The PDK used here is ASAP7 with modified .lib files: the timing, capacitance and power values were changed, while the .lef, .gds and wire RC files are unchanged. All results below are for the modified .lib, and differ from what the original PDK gives.

**config.mk**
```make
export PLATFORM = asap7
export DESIGN_NAME = insn_assembler
export DESIGN_NICKNAME = d
export VERILOG_FILES = /design/src/rtl/isa_pkg.sv /design/src/rtl/insn_pack.sv /design/src/rtl/insn_assembler.sv
export SDC_FILE = /design/constraint.sdc
export NUM_CORES = 1
export LEC_CHECK = 0
export BUFFER_PORTS_ARGS = -buffer_cell BUFx2_ASAP7_75t_R
export CAP_MARGIN = 15
export CORE_MARGIN = 2
export CORE_UTILIZATION = 50
export CORNER = TC
export CTS_CLUSTER_SIZE = 24
export DETAILED_ROUTE_END_ITERATION = 16
export PLACE_DENSITY = 0.8
export REMOVE_ABC_BUFFERS = 1
export SETUP_SLACK_MARGIN = 20.0
export SYNTH_ARGS = -nofsm -noshare
export SYNTH_HDL_FRONTEND = slang
export SYNTH_HIERARCHICAL = 1
export SYNTH_MINIMUM_KEEP_SIZE = 0
export SYNTH_SLANG_ARGS = --single-unit
export TC_NLDM_LIB_FILES = /design/modified/asap7sc7p5t_AO_RVT_TT_nldm_211120.lib /design/modified/asap7sc7p5t_INVBUF_RVT_TT_nldm_220122.lib /design/modified/asap7sc7p5t_OA_RVT_TT_nldm_211120.lib /design/modified/asap7sc7p5t_SIMPLE_RVT_TT_nldm_211120.lib /design/modified/asap7sc7p5t_SEQ_RVT_TT_nldm_220123.lib
export TNS_END_PERCENT = 10
```
**constraint.sdc**
```tcl
# times in ps, capacitances in fF
create_clock -name clock -period 1280 [get_ports clock]
set_input_delay 128 -clock clock [delete_from_list [all_inputs] [get_ports clock]]
set_output_delay 128 -clock clock [all_outputs]
set_load 3 [all_outputs]
```
**src/rtl/isa_pkg.sv**
```systemverilog
// isa_pkg: opcodes, field positions and instruction formats shared by the
// instruction assembler and its field packer.
package isa_pkg;

    localparam int OPC_W  = 5;
    localparam int WORD_W = 32;

    // Opcodes understood by the processor's control decoder
    localparam logic [OPC_W-1:0] OP_R    = 5'b00000;
    localparam logic [OPC_W-1:0] OP_J    = 5'b00001;
    localparam logic [OPC_W-1:0] OP_BNE  = 5'b00010;
    localparam logic [OPC_W-1:0] OP_JAL  = 5'b00011;
    localparam logic [OPC_W-1:0] OP_JR   = 5'b00100;
    localparam logic [OPC_W-1:0] OP_ADDI = 5'b00101;
    localparam logic [OPC_W-1:0] OP_BLT  = 5'b00110;
    localparam logic [OPC_W-1:0] OP_SW   = 5'b00111;
    localparam logic [OPC_W-1:0] OP_LW   = 5'b01000;
    localparam logic [OPC_W-1:0] OP_SETX = 5'b10101;
    localparam logic [OPC_W-1:0] OP_BEX  = 5'b10110;
    localparam logic [OPC_W-1:0] OP_ROTR = 5'b11101;

    // Least-significant bit of each field inside the 32-bit word
    localparam int OPC_LSB   = 27;
    localparam int RD_LSB    = 22;
    localparam int RS_LSB    = 17;
    localparam int RT_LSB    = 12;
    localparam int SHAMT_LSB = 7;
    localparam int ALUOP_LSB = 2;

    // Immediate widths of the I and JI formats
    localparam int IMM_I_W  = 17;
    localparam int IMM_JI_W = 27;

    typedef enum logic [2:0] {
        FMT_R,
        FMT_I,
        FMT_JI,
        FMT_JII,
        FMT_ROTR,
        FMT_BAD
    } fmt_e;

    // Map an opcode onto its encoding format; unknown opcodes are FMT_BAD
    function automatic fmt_e opcode_format(input logic [OPC_W-1:0] opcode);
        case (opcode)
            OP_R:                                  return FMT_R;
            OP_ADDI, OP_SW, OP_LW, OP_BNE, OP_BLT: return FMT_I;
            OP_J, OP_JAL, OP_BEX, OP_SETX:         return FMT_JI;
            OP_JR:                                 return FMT_JII;
            OP_ROTR:                               return FMT_ROTR;
            default:                               return FMT_BAD;
        endcase
    endfunction

endpackage

```
**src/rtl/insn_pack.sv**
```systemverilog
// insn_pack: combinational packer turning decoded fields into one
// instruction word, its format, and an immediate-range verdict.
// Optional feature macro: ASM_IMM_CHECK_EN (immediate range checking).
module insn_pack
    import isa_pkg::*;
(
    input  logic [OPC_W-1:0]  opcode,
    input  logic [4:0]        rd,
    input  logic [4:0]        rs,
    input  logic [4:0]        rt,
    input  logic [4:0]        shamt,
    input  logic [4:0]        aluop,
    input  logic [31:0]       imm,
    output logic [WORD_W-1:0] word,
    output fmt_e              fmt,
    output logic              imm_ok
);

    assign fmt = opcode_format(opcode);

    // Place each field at its format-specific position; unused bits stay zero
    always_comb begin
        // NOTE: assign every output first so no path through the case leaves it unassigned and infers a latch.
        word = '0;
        word[OPC_LSB +: OPC_W] = opcode;
        case (fmt)
            FMT_R: begin
                word[RD_LSB +: 5]    = rd;
                word[RS_LSB +: 5]    = rs;
                word[RT_LSB +: 5]    = rt;
                word[SHAMT_LSB +: 5] = shamt;
                word[ALUOP_LSB +: 5] = aluop;
            end
            FMT_I: begin
                word[RD_LSB +: 5]       = rd;
                word[RS_LSB +: 5]       = rs;
                word[IMM_I_W-1:0]       = imm[IMM_I_W-1:0];
            end
            FMT_JI: begin
                // jal, setx and bex use implicit registers, so only the target is packed
                word[IMM_JI_W-1:0]      = imm[IMM_JI_W-1:0];
            end
            FMT_JII: begin
                word[RD_LSB +: 5]       = rd;
            end
            FMT_ROTR: begin
                word[RD_LSB +: 5]       = rd;
                word[RS_LSB +: 5]       = rs;
                word[4:0]               = shamt;
            end
            default: begin
                word = '0;
            end
        endcase
    end

`ifdef ASM_IMM_CHECK_EN
    // Reject immediates that do not fit the field they are packed into
    always_comb begin
        imm_ok = 1'b1;
        case (fmt)
            FMT_I:   imm_ok = (imm[31:16] == {16{imm[16]}});
            FMT_JI:  imm_ok = (imm[31:27] == 5'd0);
            default: imm_ok = 1'b1;
        endcase
    end
`else
    // Immediates are truncated silently; the top five bits are never packed
    logic unused_imm_hi;
    assign unused_imm_hi = ^imm[31:IMM_JI_W];
    assign imm_ok        = 1'b1;
`endif

endmodule

```
**src/rtl/insn_assembler.sv**
```systemverilog
// insn_assembler: streaming instruction encoder and program loader. Accepts
// field bundles over valid/ready, encodes them and writes them sequentially
// into instruction memory starting at base_addr.
// Optional feature macro: ASM_IMM_CHECK_EN (immediate range checking in insn_pack).
module insn_assembler
    import isa_pkg::*;
#(
    parameter  int DEPTH  = 4096,
    localparam int ADDR_W = $clog2(DEPTH)
) (
    input  logic              clock,
    input  logic              reset,
    input  logic              start,
    input  logic [ADDR_W-1:0] base_addr,
    input  logic              in_valid,
    output logic              in_ready,
    input  logic              in_last,
    input  logic [4:0]        in_opcode,
    input  logic [4:0]        in_rd,
    input  logic [4:0]        in_rs,
    input  logic [4:0]        in_rt,
    input  logic [4:0]        in_shamt,
    input  logic [4:0]        in_aluop,
    input  logic [31:0]       in_imm,
    output logic              imem_we,
    output logic [ADDR_W-1:0] imem_addr,
    output logic [31:0]       imem_data,
    output logic              busy,
    output logic              done,
    output logic              err,
    output logic [ADDR_W-1:0] err_addr,
    output logic [ADDR_W:0]   word_count
);

    typedef enum logic [1:0] {
        S_IDLE,
        S_RUN,
        S_DONE
    } state_e;

    state_e            state;
    logic              done_pending;
    logic              we_q;
    logic [ADDR_W-1:0] wr_addr;

    logic [WORD_W-1:0] packed_word;
    fmt_e              fmt;
    logic              imm_ok;

    logic transfer;
    logic word_ok;
    logic write_word;
    logic reject;
    logic at_end;
    logic terminate;

    insn_pack u_pack (
        .opcode (in_opcode),
        .rd     (in_rd),
        .rs     (in_rs),
        .rt     (in_rt),
        .shamt  (in_shamt),
        .aluop  (in_aluop),
        .imm    (in_imm),
        .word   (packed_word),
        .fmt    (fmt),
        .imm_ok (imm_ok)
    );

    // start takes priority over a bundle offered in the same cycle
    assign transfer   = in_valid && in_ready && !start;
    assign word_ok    = (fmt != FMT_BAD) && imm_ok;
    assign write_word = transfer && word_ok;
    assign reject     = transfer && !word_ok;
    assign at_end     = (wr_addr == ADDR_W'(DEPTH - 1));
    // The last slot of memory ends the program just like an in_last bundle
    assign terminate  = transfer && (in_last || (word_ok && at_end));

    // A write still in flight when reset arrives must not reach memory
    assign imem_we = we_q && !reset;

    // Load FSM, address/word counters, error capture and output register
    always_ff @(posedge clock) begin
        if (reset) begin
            state        <= S_IDLE;
            done_pending <= 1'b0;
            in_ready     <= 1'b0;
            busy         <= 1'b0;
            done         <= 1'b0;
            we_q         <= 1'b0;
            imem_addr    <= '0;
            imem_data    <= '0;
            wr_addr      <= '0;
            err          <= 1'b0;
            err_addr     <= '0;
            word_count   <= '0;
        end else begin
            // NOTE: non-blocking assignments only, so every register samples pre-edge values.
            we_q <= 1'b0;
            if (start) begin
                state        <= S_RUN;
                done_pending <= 1'b0;
                in_ready     <= 1'b1;
                busy         <= 1'b1;
                done         <= 1'b0;
                wr_addr      <= base_addr;
                word_count   <= '0;
                err          <= 1'b0;
            end else begin
                case (state)
                    S_RUN: begin
                        if (done_pending) begin
                            // Terminating write has gone out this cycle
                            state        <= S_DONE;
                            done_pending <= 1'b0;
                            busy         <= 1'b0;
                            done         <= 1'b1;
                        end else begin
                            if (write_word) begin
                                we_q       <= 1'b1;
                                imem_addr  <= wr_addr;
                                imem_data  <= packed_word;
                                word_count <= word_count + (ADDR_W + 1)'(1);
                                if (!at_end) begin
                                    wr_addr <= wr_addr + ADDR_W'(1);
                                end
                            end
                            if (reject && !err) begin
                                err      <= 1'b1;
                                err_addr <= wr_addr;
                            end
                            if (terminate) begin
                                done_pending <= 1'b1;
                                in_ready     <= 1'b0;
                            end
                        end
                    end
                    default: begin
                        // IDLE and DONE wait for start
                    end
                endcase
            end
        end
    end

endmodule

```
**asap7_excerpts/config.mk**
```make
# Excerpt of asap7/config.mk
# The design's config.mk overrides what is set with ?=.
export DONT_USE_CELLS          = *x1p*_ASAP7* *xp*_ASAP7*
export DONT_USE_CELLS          += SDF* ICG*
export IO_PLACER_H             ?= M4
export IO_PLACER_V             ?= M5
export MIN_ROUTING_LAYER       ?= M2
export MIN_CLK_ROUTING_LAYER   ?= M4
export MAX_ROUTING_LAYER       ?= M7
```
**asap7_excerpts/tech.lef**
```lef
# Excerpt of asap7/lef/asap7_tech_1x_201209.lef
LAYER M1
  TYPE ROUTING ;
  DIRECTION VERTICAL ;
  PITCH 0.036 ;
  WIDTH 0.018 ;
END M1
LAYER M2
  TYPE ROUTING ;
  DIRECTION HORIZONTAL ;
  WIDTH 0.018 ;
  PITCH 0.045 0.036 ;
END M2
LAYER M3
  TYPE ROUTING ;
  DIRECTION VERTICAL ;
  PITCH 0.036 ;
  WIDTH 0.018 ;
END M3
LAYER M4
  TYPE ROUTING ;
  DIRECTION HORIZONTAL ;
  PITCH 0.048 ;
  WIDTH 0.024 ;
END M4
LAYER M5
  TYPE ROUTING ;
  DIRECTION VERTICAL ;
  PITCH 0.048 ;
  WIDTH 0.024 ;
END M5
LAYER M6
  TYPE ROUTING ;
  DIRECTION HORIZONTAL ;
  PITCH 0.064 ;
  WIDTH 0.032 ;
END M6
LAYER M7
  TYPE ROUTING ;
  DIRECTION VERTICAL ;
  PITCH 0.064 ;
  WIDTH 0.032 ;
  TYPE ROUTING ;
  DIRECTION VERTICAL ;
END M7
# Excerpt of asap7/lef/asap7sc7p5t_28_R_1x_220121a.lef
SITE asap7sc7p5t
  CLASS CORE ;
  SIZE 0.054 BY 0.270 ;
END asap7sc7p5t
```
**asap7_excerpts/setRC.tcl**
```tcl
# Excerpt of asap7/setRC.tcl
# Resistance in kohm and capacitance in fF, per um of wire. Final timing uses extracted values instead.
set_layer_rc -layer M2 -resistance 4.62311E-02 -capacitance 1.84542E-01
set_layer_rc -layer M3 -resistance 3.63251E-02 -capacitance 1.53955E-01
set_layer_rc -layer M4 -resistance 2.03083E-02 -capacitance 1.89434E-01
set_layer_rc -layer M5 -resistance 1.93005E-02 -capacitance 1.71593E-01
set_layer_rc -layer M6 -resistance 1.18619E-02 -capacitance 1.76146E-01
set_layer_rc -layer M7 -resistance 1.25311E-02 -capacitance 1.47030E-01
set_wire_rc -signal -resistance 3.23151E-02 -capacitance 1.73323E-01
set_wire_rc -clock -resistance 5.13971E-02 -capacitance 1.44549E-01
```
**asap7_excerpts/modified/cells.lib**
```liberty
/* Modified .lib (not the original ASAP7 values) */
/* An excerpt, not the whole library; the values are the modified ones that the flow read. It holds,
   for a selection of cell families, the type with the most instances after synthesis of run 1. It
   also covers part of the worst setup path after synthesis of run 1. Delay tables are given for
   some arcs of that path, cut to the rows and columns near its slews and loads. Further tables are
   examples, with their first few index points only. Units and nominal conditions, the same in each
   file, are given once. Everything else is left out. */
/* /design/modified/asap7sc7p5t_AO_RVT_TT_nldm_211120.lib (modified) */
library (asap7sc7p5t_AO_RVT_TT_nldm_211120) {
  delay_model : table_lookup;
  capacitive_load_unit (1,ff);
  leakage_power_unit : "1pW";
  time_unit : "1ps";
  voltage_unit : "1V";
  input_threshold_pct_fall : 50;
  input_threshold_pct_rise : 50;
  nom_voltage : 0.7;
  output_threshold_pct_fall : 50;
  output_threshold_pct_rise : 50;
  slew_lower_threshold_pct_fall : 10;
  slew_lower_threshold_pct_rise : 10;
  slew_upper_threshold_pct_fall : 90;
  slew_upper_threshold_pct_rise : 90;
  lu_table_template (delay_template_7x7_x1) {
    variable_1 : input_net_transition;
    variable_2 : total_output_net_capacitance;
  }
  cell (AO21x1_ASAP7_75t_R) {
    area : 0.08748;
    pin (Y) {
      direction : output;
      function : "(A1 * A2) + (B)";
      max_capacitance : 46.08;
      timing () {
        related_pin : "A2";
        timing_sense : positive_unate;
        timing_type : combinational;
        cell_rise (delay_template_7x7_x1) {
          index_1 ("10, 20");
          index_2 ("0.72, 1.44");
          values ( \
            "15.9464, 18.8127", \
            "18.4641, 21.32" \
          );
        }
      }
    }
    pin (A1) {
      direction : input;
      capacitance : 0.795116;
      rise_capacitance : 0.795116;
      fall_capacitance : 0.782895;
    }
    pin (A2) {
      direction : input;
      capacitance : 0.815129;
      rise_capacitance : 0.815129;
      fall_capacitance : 0.814542;
    }
    pin (B) {
      direction : input;
      capacitance : 0.816154;
      rise_capacitance : 0.807249;
      fall_capacitance : 0.816154;
    }
  }
  cell (AO22x1_ASAP7_75t_R) {
    area : 0.13122;
    leakage_power () {
      value : 190.834;
    }
    pin (Y) {
      direction : output;
      function : "(A1 * A2) + (B1 * B2)";
      max_capacitance : 46.08;
    }
    pin (A1) {
      direction : input;
      capacitance : 0.533799;
      rise_capacitance : 0.533799;
      fall_capacitance : 0.533012;
    }
    pin (A2) {
      direction : input;
      capacitance : 0.584264;
      rise_capacitance : 0.57809;
      fall_capacitance : 0.584264;
    }
    pin (B1) {
      direction : input;
      capacitance : 0.567613;
      rise_capacitance : 0.567613;
      fall_capacitance : 0.559972;
    }
    pin (B2) {
      direction : input;
      capacitance : 0.605522;
      rise_capacitance : 0.605522;
      fall_capacitance : 0.605232;
    }
  }
}
/* /design/modified/asap7sc7p5t_INVBUF_RVT_TT_nldm_220122.lib (modified) */
library (asap7sc7p5t_INVBUF_RVT_TT_nldm_211120) {
  lu_table_template (delay_template_7x7_x1) {
    variable_1 : input_net_transition;
    variable_2 : total_output_net_capacitance;
  }
  cell (BUFx2_ASAP7_75t_R) {
    area : 0.0729;
    leakage_power () {
      value : 122.783;
    }
    pin (Y) {
      direction : output;
      function : "A";
      max_capacitance : 92.16;
      timing () {
        related_pin : "A";
        timing_sense : positive_unate;
        timing_type : combinational;
        cell_fall (delay_template_7x7_x1) {
          index_1 ("5, 10, 20");
          index_2 ("5.76, 11.52");
          values ( \
            "39.0995, 53.2297", \
            "41.5926, 55.7235", \
            "46.7426, 61.0225" \
          );
        }
      }
    }
    pin (A) {
      direction : input;
      capacitance : 0.619764;
      rise_capacitance : 0.619764;
      fall_capacitance : 0.619707;
    }
  }
  cell (BUFx8_ASAP7_75t_R) {
    area : 0.17496;
    pin (Y) {
      direction : output;
      function : "A";
      max_capacitance : 368.64;
      timing () {
        related_pin : "A";
        timing_sense : positive_unate;
        timing_type : combinational;
        cell_fall (delay_template_7x7_x1) {
          index_1 ("5, 10");
          index_2 ("5.76, 11.52");
          values ( \
            "36.4089, 41.6764", \
            "38.9423, 44.2041" \
          );
        }
      }
    }
    pin (A) {
      direction : input;
      capacitance : 0.988372;
      rise_capacitance : 0.988372;
      fall_capacitance : 0.987129;
    }
  }
  cell (INVx1_ASAP7_75t_R) {
    area : 0.04374;
    leakage_power () {
      value : 61.9021;
    }
    pin (Y) {
      direction : output;
      function : "!A";
      max_capacitance : 46.08;
      timing () {
        related_pin : "A";
        timing_sense : negative_unate;
        timing_type : combinational;
        cell_rise (delay_template_7x7_x1) {
          index_1 ("5, 10, 20");
          index_2 ("0.72, 1.44");
          values ( \
            "8.15044, 11.6127", \
            "10.2652, 13.7068", \
            "13.68, 18.0169" \
          );
        }
      }
    }
    pin (A) {
      direction : input;
      capacitance : 0.700519;
      rise_capacitance : 0.700519;
      fall_capacitance : 0.700201;
    }
  }
}
/* /design/modified/asap7sc7p5t_OA_RVT_TT_nldm_211120.lib (modified) */
library (asap7sc7p5t_OA_RVT_TT_nldm_211120) {
  lu_table_template (delay_template_7x7_x1) {
    variable_1 : input_net_transition;
    variable_2 : total_output_net_capacitance;
  }
  power_lut_template (power_template_7x7_x1) {
    variable_1 : input_transition_time;
    variable_2 : total_output_net_capacitance;
  }
  cell (OA211x2_ASAP7_75t_R) {
    area : 0.11664;
    leakage_power () {
      value : 275.696;
    }
    pin (Y) {
      direction : output;
      function : "(A1 * B * C) + (A2 * B * C)";
      max_capacitance : 92.16;
      timing () {
        related_pin : "A2";
        timing_sense : positive_unate;
        timing_type : combinational;
        cell_rise (delay_template_7x7_x1) {
          index_1 ("80, 160");
          index_2 ("1.44, 2.88, 5.76");
          values ( \
            "59.8553, 65.7184, 75.3985", \
            "74.2595, 80.3232, 90.1148" \
          );
        }
      }
      internal_power () {
        related_pin : "C";
        when : "(!A1 * A2 * B)";
        rise_power (power_template_7x7_x1) {
          index_1 ("5, 10");
          index_2 ("1.44, 2.88, 5.76");
          values ( \
            "0.244484, 0.252515, 0.262775", \
            "0.241924, 0.250135, 0.2611" \
          );
        }
      }
    }
    pin (A1) {
      direction : input;
      capacitance : 0.658924;
      rise_capacitance : 0.652216;
      fall_capacitance : 0.658924;
    }
    pin (A2) {
      direction : input;
      capacitance : 0.697826;
      rise_capacitance : 0.697479;
      fall_capacitance : 0.697826;
    }
    pin (B) {
      direction : input;
      capacitance : 0.531646;
      rise_capacitance : 0.531646;
      fall_capacitance : 0.523191;
    }
    pin (C) {
      direction : input;
      capacitance : 0.546013;
      rise_capacitance : 0.546013;
      fall_capacitance : 0.534406;
    }
  }
}
/* /design/modified/asap7sc7p5t_SIMPLE_RVT_TT_nldm_211120.lib (modified) */
library (asap7sc7p5t_SIMPLE_RVT_TT_nldm_211120) {
  lu_table_template (delay_template_7x7_x1) {
    variable_1 : input_net_transition;
    variable_2 : total_output_net_capacitance;
  }
  power_lut_template (power_template_7x7_x1) {
    variable_1 : input_transition_time;
    variable_2 : total_output_net_capacitance;
  }
  cell (AND2x2_ASAP7_75t_R) {
    area : 0.08748;
    leakage_power () {
      value : 149.786;
    }
    pin (Y) {
      direction : output;
      function : "(A * B)";
      max_capacitance : 92.16;
      timing () {
        related_pin : "A";
        timing_sense : positive_unate;
        timing_type : combinational;
        cell_rise (delay_template_7x7_x1) {
          index_1 ("5, 10");
          index_2 ("1.44, 2.88");
          values ( \
            "20.6027, 24.4018", \
            "21.8869, 25.6746" \
          );
        }
      }
    }
    pin (A) {
      direction : input;
      capacitance : 0.579991;
      rise_capacitance : 0.579991;
      fall_capacitance : 0.564124;
    }
    pin (B) {
      direction : input;
      capacitance : 0.631586;
      rise_capacitance : 0.63123;
      fall_capacitance : 0.631586;
    }
  }
  cell (NAND2x1_ASAP7_75t_R) {
    area : 0.08748;
    leakage_power () {
      value : 139.59;
    }
    pin (Y) {
      direction : output;
      function : "(!A) + (!B)";
      max_capacitance : 46.08;
      timing () {
        related_pin : "A";
        timing_sense : negative_unate;
        timing_type : combinational;
        cell_rise (delay_template_7x7_x1) {
          index_1 ("10, 20, 40, 80");
          index_2 ("0.72, 1.44, 2.88, 5.76, 11.52");
          values ( \
            "16.4458, 20.6094, 28.446, 44.0454, 75.0928", \
            "21.421, 25.5061, 33.4398, 49.0383, 80.082", \
            "29.0108, 34.4356, 43.7175, 59.4614, 90.1634", \
            "39.7, 47.3926, 59.7749, 79.3518, 111.013" \
          );
        }
      }
    }
    pin (A) {
      direction : input;
      capacitance : 1.43577;
      rise_capacitance : 1.43577;
      fall_capacitance : 1.38326;
    }
    pin (B) {
      direction : input;
      capacitance : 1.43598;
      rise_capacitance : 1.43382;
      fall_capacitance : 1.43598;
    }
  }
  cell (NOR2x1_ASAP7_75t_R) {
    area : 0.08748;
    leakage_power () {
      value : 137.045;
    }
    pin (Y) {
      direction : output;
      function : "(!A * !B)";
      max_capacitance : 46.08;
      timing () {
        related_pin : "A";
        timing_sense : negative_unate;
        timing_type : combinational;
        cell_rise (delay_template_7x7_x1) {
          index_1 ("5, 10, 20");
          index_2 ("0.72, 1.44");
          values ( \
            "10.9205, 14.2217", \
            "12.6897, 16.017", \
            "15.4987, 19.2011" \
          );
        }
      }
    }
    pin (A) {
      direction : input;
      capacitance : 1.23167;
      rise_capacitance : 1.1854;
      fall_capacitance : 1.23167;
    }
    pin (B) {
      direction : input;
      capacitance : 1.25113;
      rise_capacitance : 1.25113;
      fall_capacitance : 1.24809;
    }
  }
  cell (OR3x1_ASAP7_75t_R) {
    area : 0.08748;
    leakage_power () {
      value : 90.8836;
    }
    pin (Y) {
      direction : output;
      function : "(A) + (B) + (C)";
      max_capacitance : 46.08;
      timing () {
        related_pin : "C";
        timing_sense : positive_unate;
        timing_type : combinational;
        cell_rise (delay_template_7x7_x1) {
          index_1 ("10, 20, 40, 80");
          index_2 ("0.72, 1.44, 2.88");
          values ( \
            "20.3377, 24.3319, 31.8032", \
            "24.3246, 28.2628, 35.7219", \
            "30.0292, 34.0195, 41.5336", \
            "37.6936, 41.736, 49.1133" \
          );
        }
      }
      internal_power () {
        related_pin : "C";
        rise_power (power_template_7x7_x1) {
          index_1 ("5, 10, 20");
          index_2 ("0.72, 1.44, 2.88");
          values ( \
            "0.105292, 0.109698, 0.113498", \
            "0.10141, 0.105734, 0.110224", \
            "0.0973694, 0.10075, 0.104445" \
          );
        }
      }
    }
    pin (A) {
      direction : input;
      capacitance : 0.632915;
      rise_capacitance : 0.632915;
      fall_capacitance : 0.630671;
    }
    pin (B) {
      direction : input;
      capacitance : 0.591776;
      rise_capacitance : 0.579665;
      fall_capacitance : 0.591776;
    }
    pin (C) {
      direction : input;
      capacitance : 0.592082;
      rise_capacitance : 0.578841;
      fall_capacitance : 0.592082;
    }
  }
  cell (TIEHIx1_ASAP7_75t_R) {
    area : 0.04374;
    leakage_power () {
      value : 1.28894;
    }
    pin (H) {
      direction : output;
      function : "1";
    }
  }
  cell (XNOR2x2_ASAP7_75t_R) {
    area : 0.16038;
    leakage_power () {
      value : 253.095;
    }
    pin (Y) {
      direction : output;
      function : "(A * B) + (!A * !B)";
      max_capacitance : 92.16;
      timing () {
        related_pin : "A";
        timing_sense : positive_unate;
        timing_type : combinational;
        when : "B";
        cell_rise (delay_template_7x7_x1) {
          index_1 ("5, 10");
          index_2 ("1.44, 2.88, 5.76");
          values ( \
            "32.1755, 37.6056, 46.9308", \
            "33.872, 39.3013, 48.6284" \
          );
        }
      }
    }
    pin (A) {
      direction : input;
      capacitance : 1.245;
      rise_capacitance : 1.23954;
      fall_capacitance : 1.245;
    }
    pin (B) {
      direction : input;
      capacitance : 1.20365;
      rise_capacitance : 1.20365;
      fall_capacitance : 1.06979;
    }
  }
}
/* /design/modified/asap7sc7p5t_SEQ_RVT_TT_nldm_220123.lib (modified) */
library (asap7sc7p5t_SEQ_RVT_TT_nldm_220123) {
  lu_table_template (delay_template_7x7) {
    variable_1 : input_net_transition;
    variable_2 : total_output_net_capacitance;
  }
  power_lut_template (passive_power_template_7x1) {
    variable_1 : input_transition_time;
  }
  cell (DFFHQNx1_ASAP7_75t_R) {
    area : 0.2916;
    leakage_power () {
      value : 337.713;
    }
    pin (QN) {
      direction : output;
      function : "IQN";
      max_capacitance : 46.08;
      timing () {
        related_pin : "CLK";
        timing_sense : non_unate;
        timing_type : rising_edge;
        cell_rise (delay_template_7x7) {
          index_1 ("5, 10");
          index_2 ("0.72, 1.44");
          values ( \
            "67.5153, 74.5322", \
            "70.0003, 77.0252" \
          );
        }
      }
    }
    pin (CLK) {
      direction : input;
      capacitance : 0.640894;
      rise_capacitance : 0.64053;
      fall_capacitance : 0.640894;
      internal_power () {
        when : "(!D * !QN)";
        fall_power (passive_power_template_7x1) {
          index_1 ("5, 10, 20");
          values ( \
            "0.912401, 0.906944, 0.897565" \
          );
        }
      }
    }
    pin (D) {
      direction : input;
      capacitance : 0.75441;
      rise_capacitance : 0.75441;
      fall_capacitance : 0.750203;
    }
    ff (IQN,IQNN) {
      clocked_on : "CLK";
      next_state : "!D";
    }
  }
}
```
# results with the modified .lib
Cells and area after synthesis of run 1, for the excerpt's cell types
{ "synth_cell_usage": {"columns": ["cell_type", "count", "total_area_um2"], "rows": [
  ["DFFHQNx1", 87, 25.369],
  ["INVx1", 85, 3.718],
  ["OA211x2", 60, 6.998],
  ["OR3x1", 48, 4.199],
  ["NAND2x1", 26, 2.274],
  ["AND2x2", 24, 2.100],
  ["BUFx2", 24, 1.750],
  ["AO22x1", 19, 2.493],
  ["AO21x1", 17, 1.487],
  ["NOR2x1", 16, 1.400],
  ["XNOR2x2", 7, 1.123],
  ["BUFx8", 1, 0.175],
  ["TIEHIx1", 1, 0.044],
  ["other types (35)", 120, 13.647],
  ["total", 535, 66.776]
]} }

Cell delays on the worst setup path before layout of run 1
OpenSTA, ideal clock, no wires.
{ "synth_launch": {"path_type": "input to register", "port_arrival_ps": 128.0} }
{ "synth_path_arcs": {"columns": ["cell_type", "pins", "edges", "input_transition_ps", "output_load_fF", "arc_delay_ps"], "rows": [
  ["BUFx8", "A to Y", "fall to fall", 0.0, 8.62, 36.5],
  ["NAND2x1", "A to Y", "fall to rise", 22.9, 1.37, 26.3],
  ["OR3x1", "C to Y", "rise to rise", 29.2, 0.82, 27.5],
  ["AO21x1", "A2 to Y", "rise to rise", 14.1, 0.77, 17.2],
  ["OA21x2", "B to Y", "rise to rise", 10.4, 1.44, 31.8],
  ["NAND2x1", "A to Y", "rise to fall", 17.5, 2.08, 19.8],
  ["OA21x2", "A2 to Y", "fall to fall", 26.3, 1.78, 42.7],
  ["BUFx2", "A to Y", "fall to fall", 17.5, 8.80, 53.0],
  ["NAND2x1", "A to Y", "fall to rise", 49.1, 8.35, 77.9],
  ["OA211x2", "A2 to Y", "rise to rise", 114.0, 0.75, 63.2]
]} }
{ "synth_capture": {"t_arrival_ps": 523.8, "t_required_ps": 1248.9, "slack_ps": 725.1} }

# results with the modified .lib
==> flow_metrics.env, run 1 <==
export IMPL_outcome="completed"
export IMPL_p_seq_frac=0.611
export IMPL_dr_first_iter_drc_count=98
export IMPL_layout_commonest_cell="BUFx2"
export IMPL_mostFrequentLayoutCells="BUFx2 (147), DFFHQNx1 (87), INVx1 (84)"
export IMPL_start_kind="input pin"
export IMPL_reg2reg_from="in_ready"
export IMPL_place_congestion=0.541
export IMPL_design_die_area_um2=242
export IMPL_root_buffer="BUFx4"
export IMPL_netSwitchingFraction=0.236
export IMPL_synth_warnings=33
export IMPL_p_sw_uw=50.7
export IMPL_maxCapViolCount=0
export IMPL_rsz0062_at_grt="false"
export IMPL_route_detailed_drc=0
export IMPL_whs_ps=34.6
export IMPL_cts_tree="built"
export IMPL_tightest_slew_ps=242
export IMPL_ant_nets=0
export IMPL_die_w_um=15.6
export IMPL_drive_gt1_frac=0.464
export IMPL_grt_pass1_wl_um=2510
export IMPL_h_tree_depth=3
export IMPL_maxSlewHeadroom=0.243
export IMPL_hp_class="input pin to flop"
export IMPL_worst_ep_required_time_ps=1366
export IMPL_rows=42
export IMPL_start_util=0.512
export IMPL_cpPeakStageDelay_ps=115
export IMPL_r2r_end="err_addr[0]"
export IMPL_fin_skew_ps=7.69
export IMPL_period_share=0.444
export IMPL_via_per_inst=7.09
export IMPL_p_int_uw=164
export IMPL_track_usage=0.0790
export IMPL_fmax_mhz=1760
export IMPL_cts_buffers=9
export IMPL_clockBufferDepth=2
export IMPL_grt_ovfl_total=0
export IMPL_area_delta_synth_final_pct=16.2
export IMPL_grt_max_degree=48
export IMPL_reg2regPathDepth=6
export IMPL_synthArstFlopShare=0
export IMPL_slew_violations=0
export IMPL_min_period_ps=569
export IMPL_synthCells=535
export IMPL_critPathSlowestCell="AND2x2"
export IMPL_cp_max_fo=47
export IMPL_wl_um=1590
export IMPL_crit_type="input pin to flop"
export IMPL_path_clk_slew_ps=47
export IMPL_avgSynthCellArea_um2=0.125
export IMPL_drtPass1Iterations=4
export IMPL_synth_area_um2=66.8
export IMPL_p_comb_frac=0.123
export IMPL_dp_hpwl_um=1210
export IMPL_pin_count=153
export IMPL_antenna_cells=0
export IMPL_nNetsFinal=731
export IMPL_numClockSinks=87
export IMPL_ys_flop_type="DFFHQNx1"
export IMPL_cp_end_kind="flop"
export IMPL_wl_per_cell_um=2.15
export IMPL_fp_dieH_um=15.6
export IMPL_worstPathCellList="BUFx2 > NAND2x1 > OR3x1 > AO21x1 > OA21x2 > NAND2x1 > OA21x2 > AND2x2 > XNOR2x2 > AND2x2"
export IMPL_reg2reg_slack_ps=751
export IMPL_hold_violations=0
export IMPL_cp_arrival_ps=655
export IMPL_ys_seq_area_frac=0.380
export IMPL_startpoint="in_opcode[2]"
export IMPL_port_buffers=147
export IMPL_p_clk_frac=0.266
export IMPL_powerDensity_mw_per_mm2=2760
export IMPL_critPathCapture="word_count[0]"
export IMPL_ys_ff_latch=87
export IMPL_synth_distinct_cells=48
export IMPL_coreArea_um2=130
export IMPL_setup_viol=0
export IMPL_setup_tns_final_ps=0
export IMPL_vias=5256
export IMPL_cts_setup_buffers=0
export IMPL_grt_pass1_vias=4949
export IMPL_cts_resized_gates=0
export IMPL_hold_buffers=0
export IMPL_ir_drop_uv=918
export IMPL_leakagePower_nw=96.9
export IMPL_clk_latency_ps=106
## area by class of cell
cell class	instances	area [µm²]
clock buffers	9	0.919
flip-flops and latches	87	25.4
clock inverters	7	0.569
multi-input cells	314	33.3
well taps	84	2.45
fillers	697	52.8
tie cells	1	0.0437
repair buffers	150	11.0
inverters	89	4.02
## Yosys cell counts (9+ instances only)
cell      count  area [µm²]
OA211x2      60        7.00
NOR2x1       16        1.40
INVx1        85        3.72
AND2x2       24        2.10
OR4x1         9       0.919
OA21x2       17        1.74
DFFHQNx1     87        25.4
AO21x1       17        1.49
AND3x1       15        1.31
BUFx3        12        1.05
OR3x1        48        4.20
BUFx2        24        1.75
AO22x1       19        2.49
NAND2x1      26        2.27
## sequential cells by signal, indices dropped and copies added (netlist names)
| signal | cells |
|---|---|
| word_count | 13 |
| we_q | 1 |
| wr_addr | 12 |
| imem_addr | 12 |
| done_pending | 1 |
| imem_data | 32 |
| err | 1 |
| err_addr | 12 |
| in_ready | 1 |
| state | 2 |
## worst min path at each step
stage                      start          to  depth (start not counted)
CTS                 base_addr[8]  wr_addr[8]                          2
global route        base_addr[8]  wr_addr[8]                          2
finish              base_addr[8]  wr_addr[8]                          2
floorplan             wr_addr[8]  wr_addr[8]                          2
detailed placement    wr_addr[8]  wr_addr[8]                          2
global placement      wr_addr[8]  wr_addr[8]                          2
## worst max-delay path, delay by kind of cell
family | cells | cell delay (ps)
compound gates | 3 | 118
xor+xnor | 1 | 82
buf+inv | 1 | 55
simple gates | 5 | 242
## power by group through the flow
stage / Sequential [mW] / Combinational (mW) / Clock, mW
floorplan: 0.137 / 0.0169 / 0
global placement: 0.137 / 0.0261 / 0
detailed placement: 0.137 / 0.0263 / 0
CTS: 0.131 / 0.0264 / 0.0577
global route: 0.131 / 0.0274 / 0.0600
finish: 0.131 / 0.0263 / 0.0571
## cells by family after synthesis
kind of cell | Yosys count | synth area share
AND/OR/NAND/NOR | 161 | 0.221
buffers and inverters | 133 | 0.121
AO/OA/AOI/OAI | 145 | 0.258
flip-flops | 87 | 0.380
other | 1 | 0.000655
XOR/XNOR | 8 | 0.0194
## through the flow
stage	setup slack, ps	cell area (µm²)	instances	utilization	power (mW)
finish	711	77.6	741	0.595	0.215
global route	704	77.6	741	0.595	0.219
CTS	728	77.6	741	0.595	0.215
detailed placement	608	76.1	725	0.584	0.164
global placement	613	76.1	725	0.584	0.163
floorplan	668	62.7	491	-	0.154
## metal layers
layer  wire length, µm  up-vias  track usage
M7                   0        -            0
M6                   0        0            0
M5                  78        0       0.0298
M4                 223       85       0.0482
M3                 726      363        0.150
M2                 566     2726        0.160
M1                   -     2082            -
(Power assumes the default switching activity.)
==> inputs of run 2 (changes only) <==
==> constraint.sdc (replaced) <==
# times in ps, capacitances in fF
create_clock -name clock -period 555 [get_ports clock]
set_input_delay 55.5 -clock clock [delete_from_list [all_inputs] [get_ports clock]]
set_output_delay 55.5 -clock clock [all_outputs]
set_load 3 [all_outputs]
# results with the modified .lib
==> run 2 against run 1 <==
  * Register-to-register slack got worse by 680 ps
  * Core utilization rose by 1.8 points
  * Largest power group unchanged
  * Largest cell class unchanged
  * Routed wire length rose by 2.3%
  * Flip-flop and latch count stayed put
  * Combinational power is 150% higher
  * Die area unchanged
  * Critical path type is now flop to flop
  * Hold slack worse by 26 ps
  * Cell count increased by 3.6%
  * Highest routed layer unchanged
  * Count of clock-buffer cells in the layout grew 1
==> flow_metrics.env, run 2 (synthesis results as in run 1) <==
export IMPL_outcome="completed"
export IMPL_dp_hpwl_um=1260
export IMPL_root_buffer="BUFx4"
export IMPL_grt_ovfl_total=0
export IMPL_critPathSlowestCell="DFFHQNx1"
export IMPL_maxCapViolCount=0
export IMPL_drtPass1Iterations=3
export IMPL_wl_um=1630
export IMPL_path_clk_slew_ps=46
export IMPL_start_kind="flop"
export IMPL_crit_type="flop to flop"
export IMPL_p_int_uw=383
export IMPL_port_buffers=147
export IMPL_m4_usage=0.0490
export IMPL_dpl_cell_count=736
export IMPL_powerDensity_mw_per_mm2=6200
export IMPL_p_clk_frac=0.258
export IMPL_track_usage=0.0800
export IMPL_ir_drop_uv=2130
export IMPL_via_per_inst=7.08
export IMPL_hold_violations=0
export IMPL_coreArea_um2=130
export IMPL_leakagePower_nw=99.8
export IMPL_cts_buffers=9
export IMPL_design_die_area_um2=242
export IMPL_slew_violations=0
export IMPL_cts_setup_buffers=0
export IMPL_clk_latency_ps=106
export IMPL_nNetsFinal=759
export IMPL_dr_first_iter_drc_count=145
export IMPL_grt_busiest_layer="M2"
export IMPL_fmax_mhz=2050
export IMPL_grt_max_degree=43
export IMPL_ant_nets=0
export IMPL_cp_buffers_inverters=1
export IMPL_worst_ep_required_time_ps=642
export IMPL_p_comb_frac=0.132
export IMPL_regMostFlops="imem_data"
export IMPL_rsz0062_at_grt="false"
export IMPL_period_share=0.880
export IMPL_hold_buffers=16
export IMPL_grt_use_m2=0.159
export IMPL_maxSlewHeadroom=0.396
export IMPL_fp_dieH_um=15.6
export IMPL_p_seq_frac=0.610
export IMPL_reg_top3="imem_data (32), word_count (13)"
export IMPL_cts_resized_gates=0
export IMPL_tightest_slew_ps=193
export IMPL_finalWorstSetupSlack_ps=66.4
export IMPL_fin_skew_ps=7.81
export IMPL_clockBufferDepth=2
export IMPL_drive_gt1_frac=0.485
export IMPL_place_congestion=0.539
export IMPL_start_util=0.512
export IMPL_grt_pass1_wl_um=2530
export IMPL_mostFrequentLayoutCells="BUFx2 (164), DFFHQNx1 (87), INVx1 (84)"
export IMPL_numClockSinks=87
export IMPL_worstPathCellList="OR2x2 > OR4x1 > BUFx3 > OR5x1 > XNOR2x2 > AND2x2"
export IMPL_setup_tns_final_ps=0
export IMPL_netSwitchingFraction=0.229
export IMPL_hp_class="input pin to flop"
export IMPL_area_delta_synth_final_pct=19.8
export IMPL_cts_tree="built"
export IMPL_cp_arrival_ps=576
export IMPL_reg2reg_slack_ps=66
export IMPL_m3_usage=0.154
export IMPL_place_area_um2=77.3
export IMPL_wl_per_cell_um=2.12
export IMPL_setup_viol=0
export IMPL_layoutNonFillerInstCount=768
export IMPL_cp_top_family="simple AND/OR/NAND/NOR gates"
export IMPL_p_sw_uw=113
export IMPL_min_period_ps=489
export IMPL_cpPeakStageDelay_ps=100
export IMPL_route_detailed_drc=0
export IMPL_largest_reg_flops=32
export IMPL_pin_count=153
export IMPL_vias=5439
export IMPL_cp_end_kind="flop"
export IMPL_antenna_cells=0
export IMPL_layout_commonest_cell="BUFx2"
export IMPL_finalInstanceArea_um2=80.0
export IMPL_rows=42
export IMPL_die_w_um=15.6
export IMPL_h_tree_depth=3
export IMPL_grt_pass1_vias=5050
export IMPL_whs_ps=8.47
export IMPL_cp_max_fo=13
export IMPL_dp_slack_ps=20.4
[run 2: cell types whose count changed in the layout (fill, tap and decap cells not counted)]
cell	previous run	this run
BUFx4	9	10
INVx3	1	5
INVx4	2	1
INVx6	1	0
INVx2	6	3
INVx5	2	1
BUFx3	3	10
BUFx6f	0	4
BUFx2	147	164
[run 2: worst min-delay path: stages]
cell	delay, ps
BUFx2	39
AOI221x1	17
BUFx2	29
[run 2: layout make-up]
cell class	count	area (µm²)
clock buffers	10	1.02
clock inverters	5	0.379
fillers	671	50.5
inverters	89	4.02
multi-input cells	314	33.3
flip-flops and latches	87	25.4
well taps	84	2.45
tie cells	1	0.0437
repair buffers	178	13.4
[run 2: metal layers]
metal	vias to the layer above	part of all wire	wire length, µm
M7	-	0	0
M5	0	0.048	78
M2	2825	0.35	571
M1	2137	-	-
M6	0	0	0
M3	390	0.45	739
M4	87	0.15	241
[run 2: worst paths after layout]
check	from	endpoint	cells past startpoint
max reg2reg	in_ready	word_count[8]	6
min	reset	wr_addr[11]	3
min reg2reg	word_count[10]	word_count[10]	2
max	in_ready	word_count[8]	6
[run 2: power groups by stage]
stage	logic [mW]	clock network, mW	registers [mW]
after global routing	0.0682	0.135	0.303
after detailed placement	0.0628	0	0.316
final	0.0657	0.128	0.303
after floorplan	0.0389	0	0.316
after global placement	0.0624	0	0.316
after CTS	0.0654	0.129	0.303
[run 2: through the flow]
stage | power [mW] | utilization
6_report | 0.496 | 0.613
2_1_floorplan | 0.355 | -
4_1_cts | 0.497 | 0.613
3_5_place_dp | 0.379 | 0.593
3_3_place_gp | 0.379 | 0.593
5_1_grt | 0.506 | 0.613
==> inputs of run 3 (changes only) <==
--- a/config.mk
+++ b/config.mk
@@ -7,7 +7,7 @@
 export LEC_CHECK = 0
 export BUFFER_PORTS_ARGS = -buffer_cell BUFx2_ASAP7_75t_R
 export CAP_MARGIN = 15
-export CORE_MARGIN = 2
+export CORE_MARGIN = 1.2
 export CORE_UTILIZATION = 50
 export CORNER = TC
 export CTS_CLUSTER_SIZE = 24
@@ -15,6 +15,7 @@
 export PLACE_DENSITY = 0.8
 export REMOVE_ABC_BUFFERS = 1
 export SETUP_SLACK_MARGIN = 20.0
+export SLEW_MARGIN = 10
 export SYNTH_ARGS = -nofsm -noshare
 export SYNTH_HDL_FRONTEND = slang
 export SYNTH_HIERARCHICAL = 1
==> constraint.sdc (replaced) <==
# times in ps, capacitances in fF
create_clock -name clock -period 510 [get_ports clock]
set_input_delay 51 -clock clock [delete_from_list [all_inputs] [get_ports clock]]
set_output_delay 51 -clock clock [all_outputs]
set_load 3 [all_outputs]
# results with the modified .lib
==> run 3 against run 2 <==
  * Combinational power up 16%
  * Routed wire length is 8.1% lower
  * Hold slack got worse by 2.0 ps
  * Non-clock buffer count grew 16
  * Sequential share of layout area down 0.61 points
  * Critical path depth fell by 1
  * Critical endpoint is now wr_addr[11]
  * Largest power group unchanged
==> flow_metrics.env, run 3 (synthesis results as in run 1) <==
export IMPL_tightest_slew_ps=198
export IMPL_fin_skew_ps=7.33
export IMPL_area_delta_synth_final_pct=22.1
export IMPL_cts_tree="built"
export IMPL_numClockSinks=87
export IMPL_reg_top3="imem_data (32), word_count (13)"
export IMPL_worst_path_most_repeated_cell="OR4x1"
export IMPL_track_usage=0.0929
export IMPL_clockBufferDepth=2
export IMPL_nNetsFinal=775
export IMPL_leakagePower_nw=102
export IMPL_design_die_area_um2=195
export IMPL_min_period_ps=462
export IMPL_worstPathCellList="OR2x2 > OR4x1 > OR3x2 > OR4x1 > AOI221x1"
export IMPL_layoutNonFillerInstCount=785
export IMPL_dr_first_iter_drc_count=104
export IMPL_place_congestion=0.524
export IMPL_dp_hpwl_um=1140
export IMPL_wl_per_cell_um=1.91
export IMPL_cts_resized_gates=0
export IMPL_vias=5479
export IMPL_hold_violations=0
export IMPL_finalInstanceArea_um2=81.5
export IMPL_cp_max_fo=15
export IMPL_die_w_um=14.0
export IMPL_largest_reg_flops=32
export IMPL_grt_pass1_vias=5223
export IMPL_period_share=0.907
export IMPL_mostFrequentLayoutCells="BUFx2 (166), DFFHQNx1 (87), INVx1 (84)"
export IMPL_drive_gt1_frac=0.498
export IMPL_cp_top_family="simple AND/OR/NAND/NOR gates"
export IMPL_slew_violations=0
export IMPL_setup_viol=0
export IMPL_regMostFlops="imem_data"
export IMPL_pin_count=153
export IMPL_hp_class="input pin to flop"
export IMPL_powerDensity_mw_per_mm2=6710
export IMPL_fmax_mhz=2160
export IMPL_rows=42
export IMPL_maxSlewHeadroom=0.381
export IMPL_start_kind="flop"
export IMPL_maxCapViolCount=0
export IMPL_wl_um=1500
export IMPL_via_per_inst=6.98
export IMPL_grt_max_degree=45
export IMPL_h_tree_depth=3
export IMPL_path_clk_slew_ps=45
export IMPL_cp_buffers_inverters=0
export IMPL_antenna_cells=0
export IMPL_root_buffer="BUFx4"
export IMPL_port_buffers=147
export IMPL_coreArea_um2=130
export IMPL_start_util=0.512
export IMPL_ir_drop_uv=2240
export IMPL_fp_dieH_um=14.0
export IMPL_cts_setup_buffers=0
export IMPL_grt_pass1_wl_um=2370
export IMPL_cp_end_kind="flop"
export IMPL_whs_ps=6.51
export IMPL_ant_nets=0
export IMPL_cts_buffers=9
export IMPL_grt_ovfl_total=0
export IMPL_outcome="completed"
export IMPL_cpPeakStageDelay_ps=109
export IMPL_fin_util=0.625
export IMPL_layout_commonest_cell="BUFx2"
export IMPL_crit_type="flop to flop"
export IMPL_dpl_cell_count=750
export IMPL_route_detailed_drc=0
export IMPL_cp_arrival_ps=545
export IMPL_critPathSlowestCell="OR3x2"
export IMPL_clk_latency_ps=105
export IMPL_worst_ep_required_time_ps=593
export IMPL_rsz0062_at_grt="false"
export IMPL_drtPass1Iterations=4
export IMPL_place_area_um2=78.7
## run 3: final cells by class
type	count	area, µm²
Timing Repair Buffer	194	14.9
Inverter	89	4.02
Tie cell	1	0.0437
Tap cell	84	2.45
Sequential cell	87	25.4
Fill cell	696	48.9
Clock buffer	11	1.12
Multi-Input combinational cell	314	33.3
Clock inverter	5	0.365
## run 3: report_power, final
group / switching, mW / total [mW] / internal, mW
Combinational: 0.0356 / 0.0761 / 0.0404
Clock: 0.0840 / 0.142 / 0.0582
Sequential: 0.00358 / 0.328 / 0.325
Total: 0.123 / 0.547 / 0.423
## run 3: path summary, 6_finish.rpt
| kind | end | startpoint | slack (ps) | depth (start not counted) |
|---|---|---|---|---|
| max reg2reg | wr_addr[11] | in_ready | 48 | 5 |
| min | wr_addr[7] | base_addr[7] | 7 | 4 |
| max | wr_addr[11] | in_ready | 48 | 5 |
| min reg2reg | wr_addr[8] | wr_addr[8] | 102 | 2 |
## run 3: metrics by stage
stage               TNS (ps)  total power [mW]  setup WS (ps)
finish                     0             0.547           47.5
global route               0             0.558           38.0
CTS                        0             0.548           49.0
detailed placement         0             0.416           8.99
global placement           0             0.416           13.7
floorplan               -354             0.386          -28.7
## run 3: timing repair
action / CTS / global route
setup endpoints to repair: 0 / 0
hold buffers: 19 / 0
hold endpoints to repair: 10 / 0
## run 3: tightest hold or removal path, stage by stage
cell,delay (ps)
BUFx2,22
BUFx2,26
AND2x2,20
AO221x1,23
## run 3: layer usage
layer	global-route usage	routed length (µm)	vias to the layer above
M1	-	-	2170
M2	0.194	539	2868
M3	0.180	704	348
M4	0.0376	166	93
M5	0.0436	89	0
M6	0	0	0
M7	0	0	-
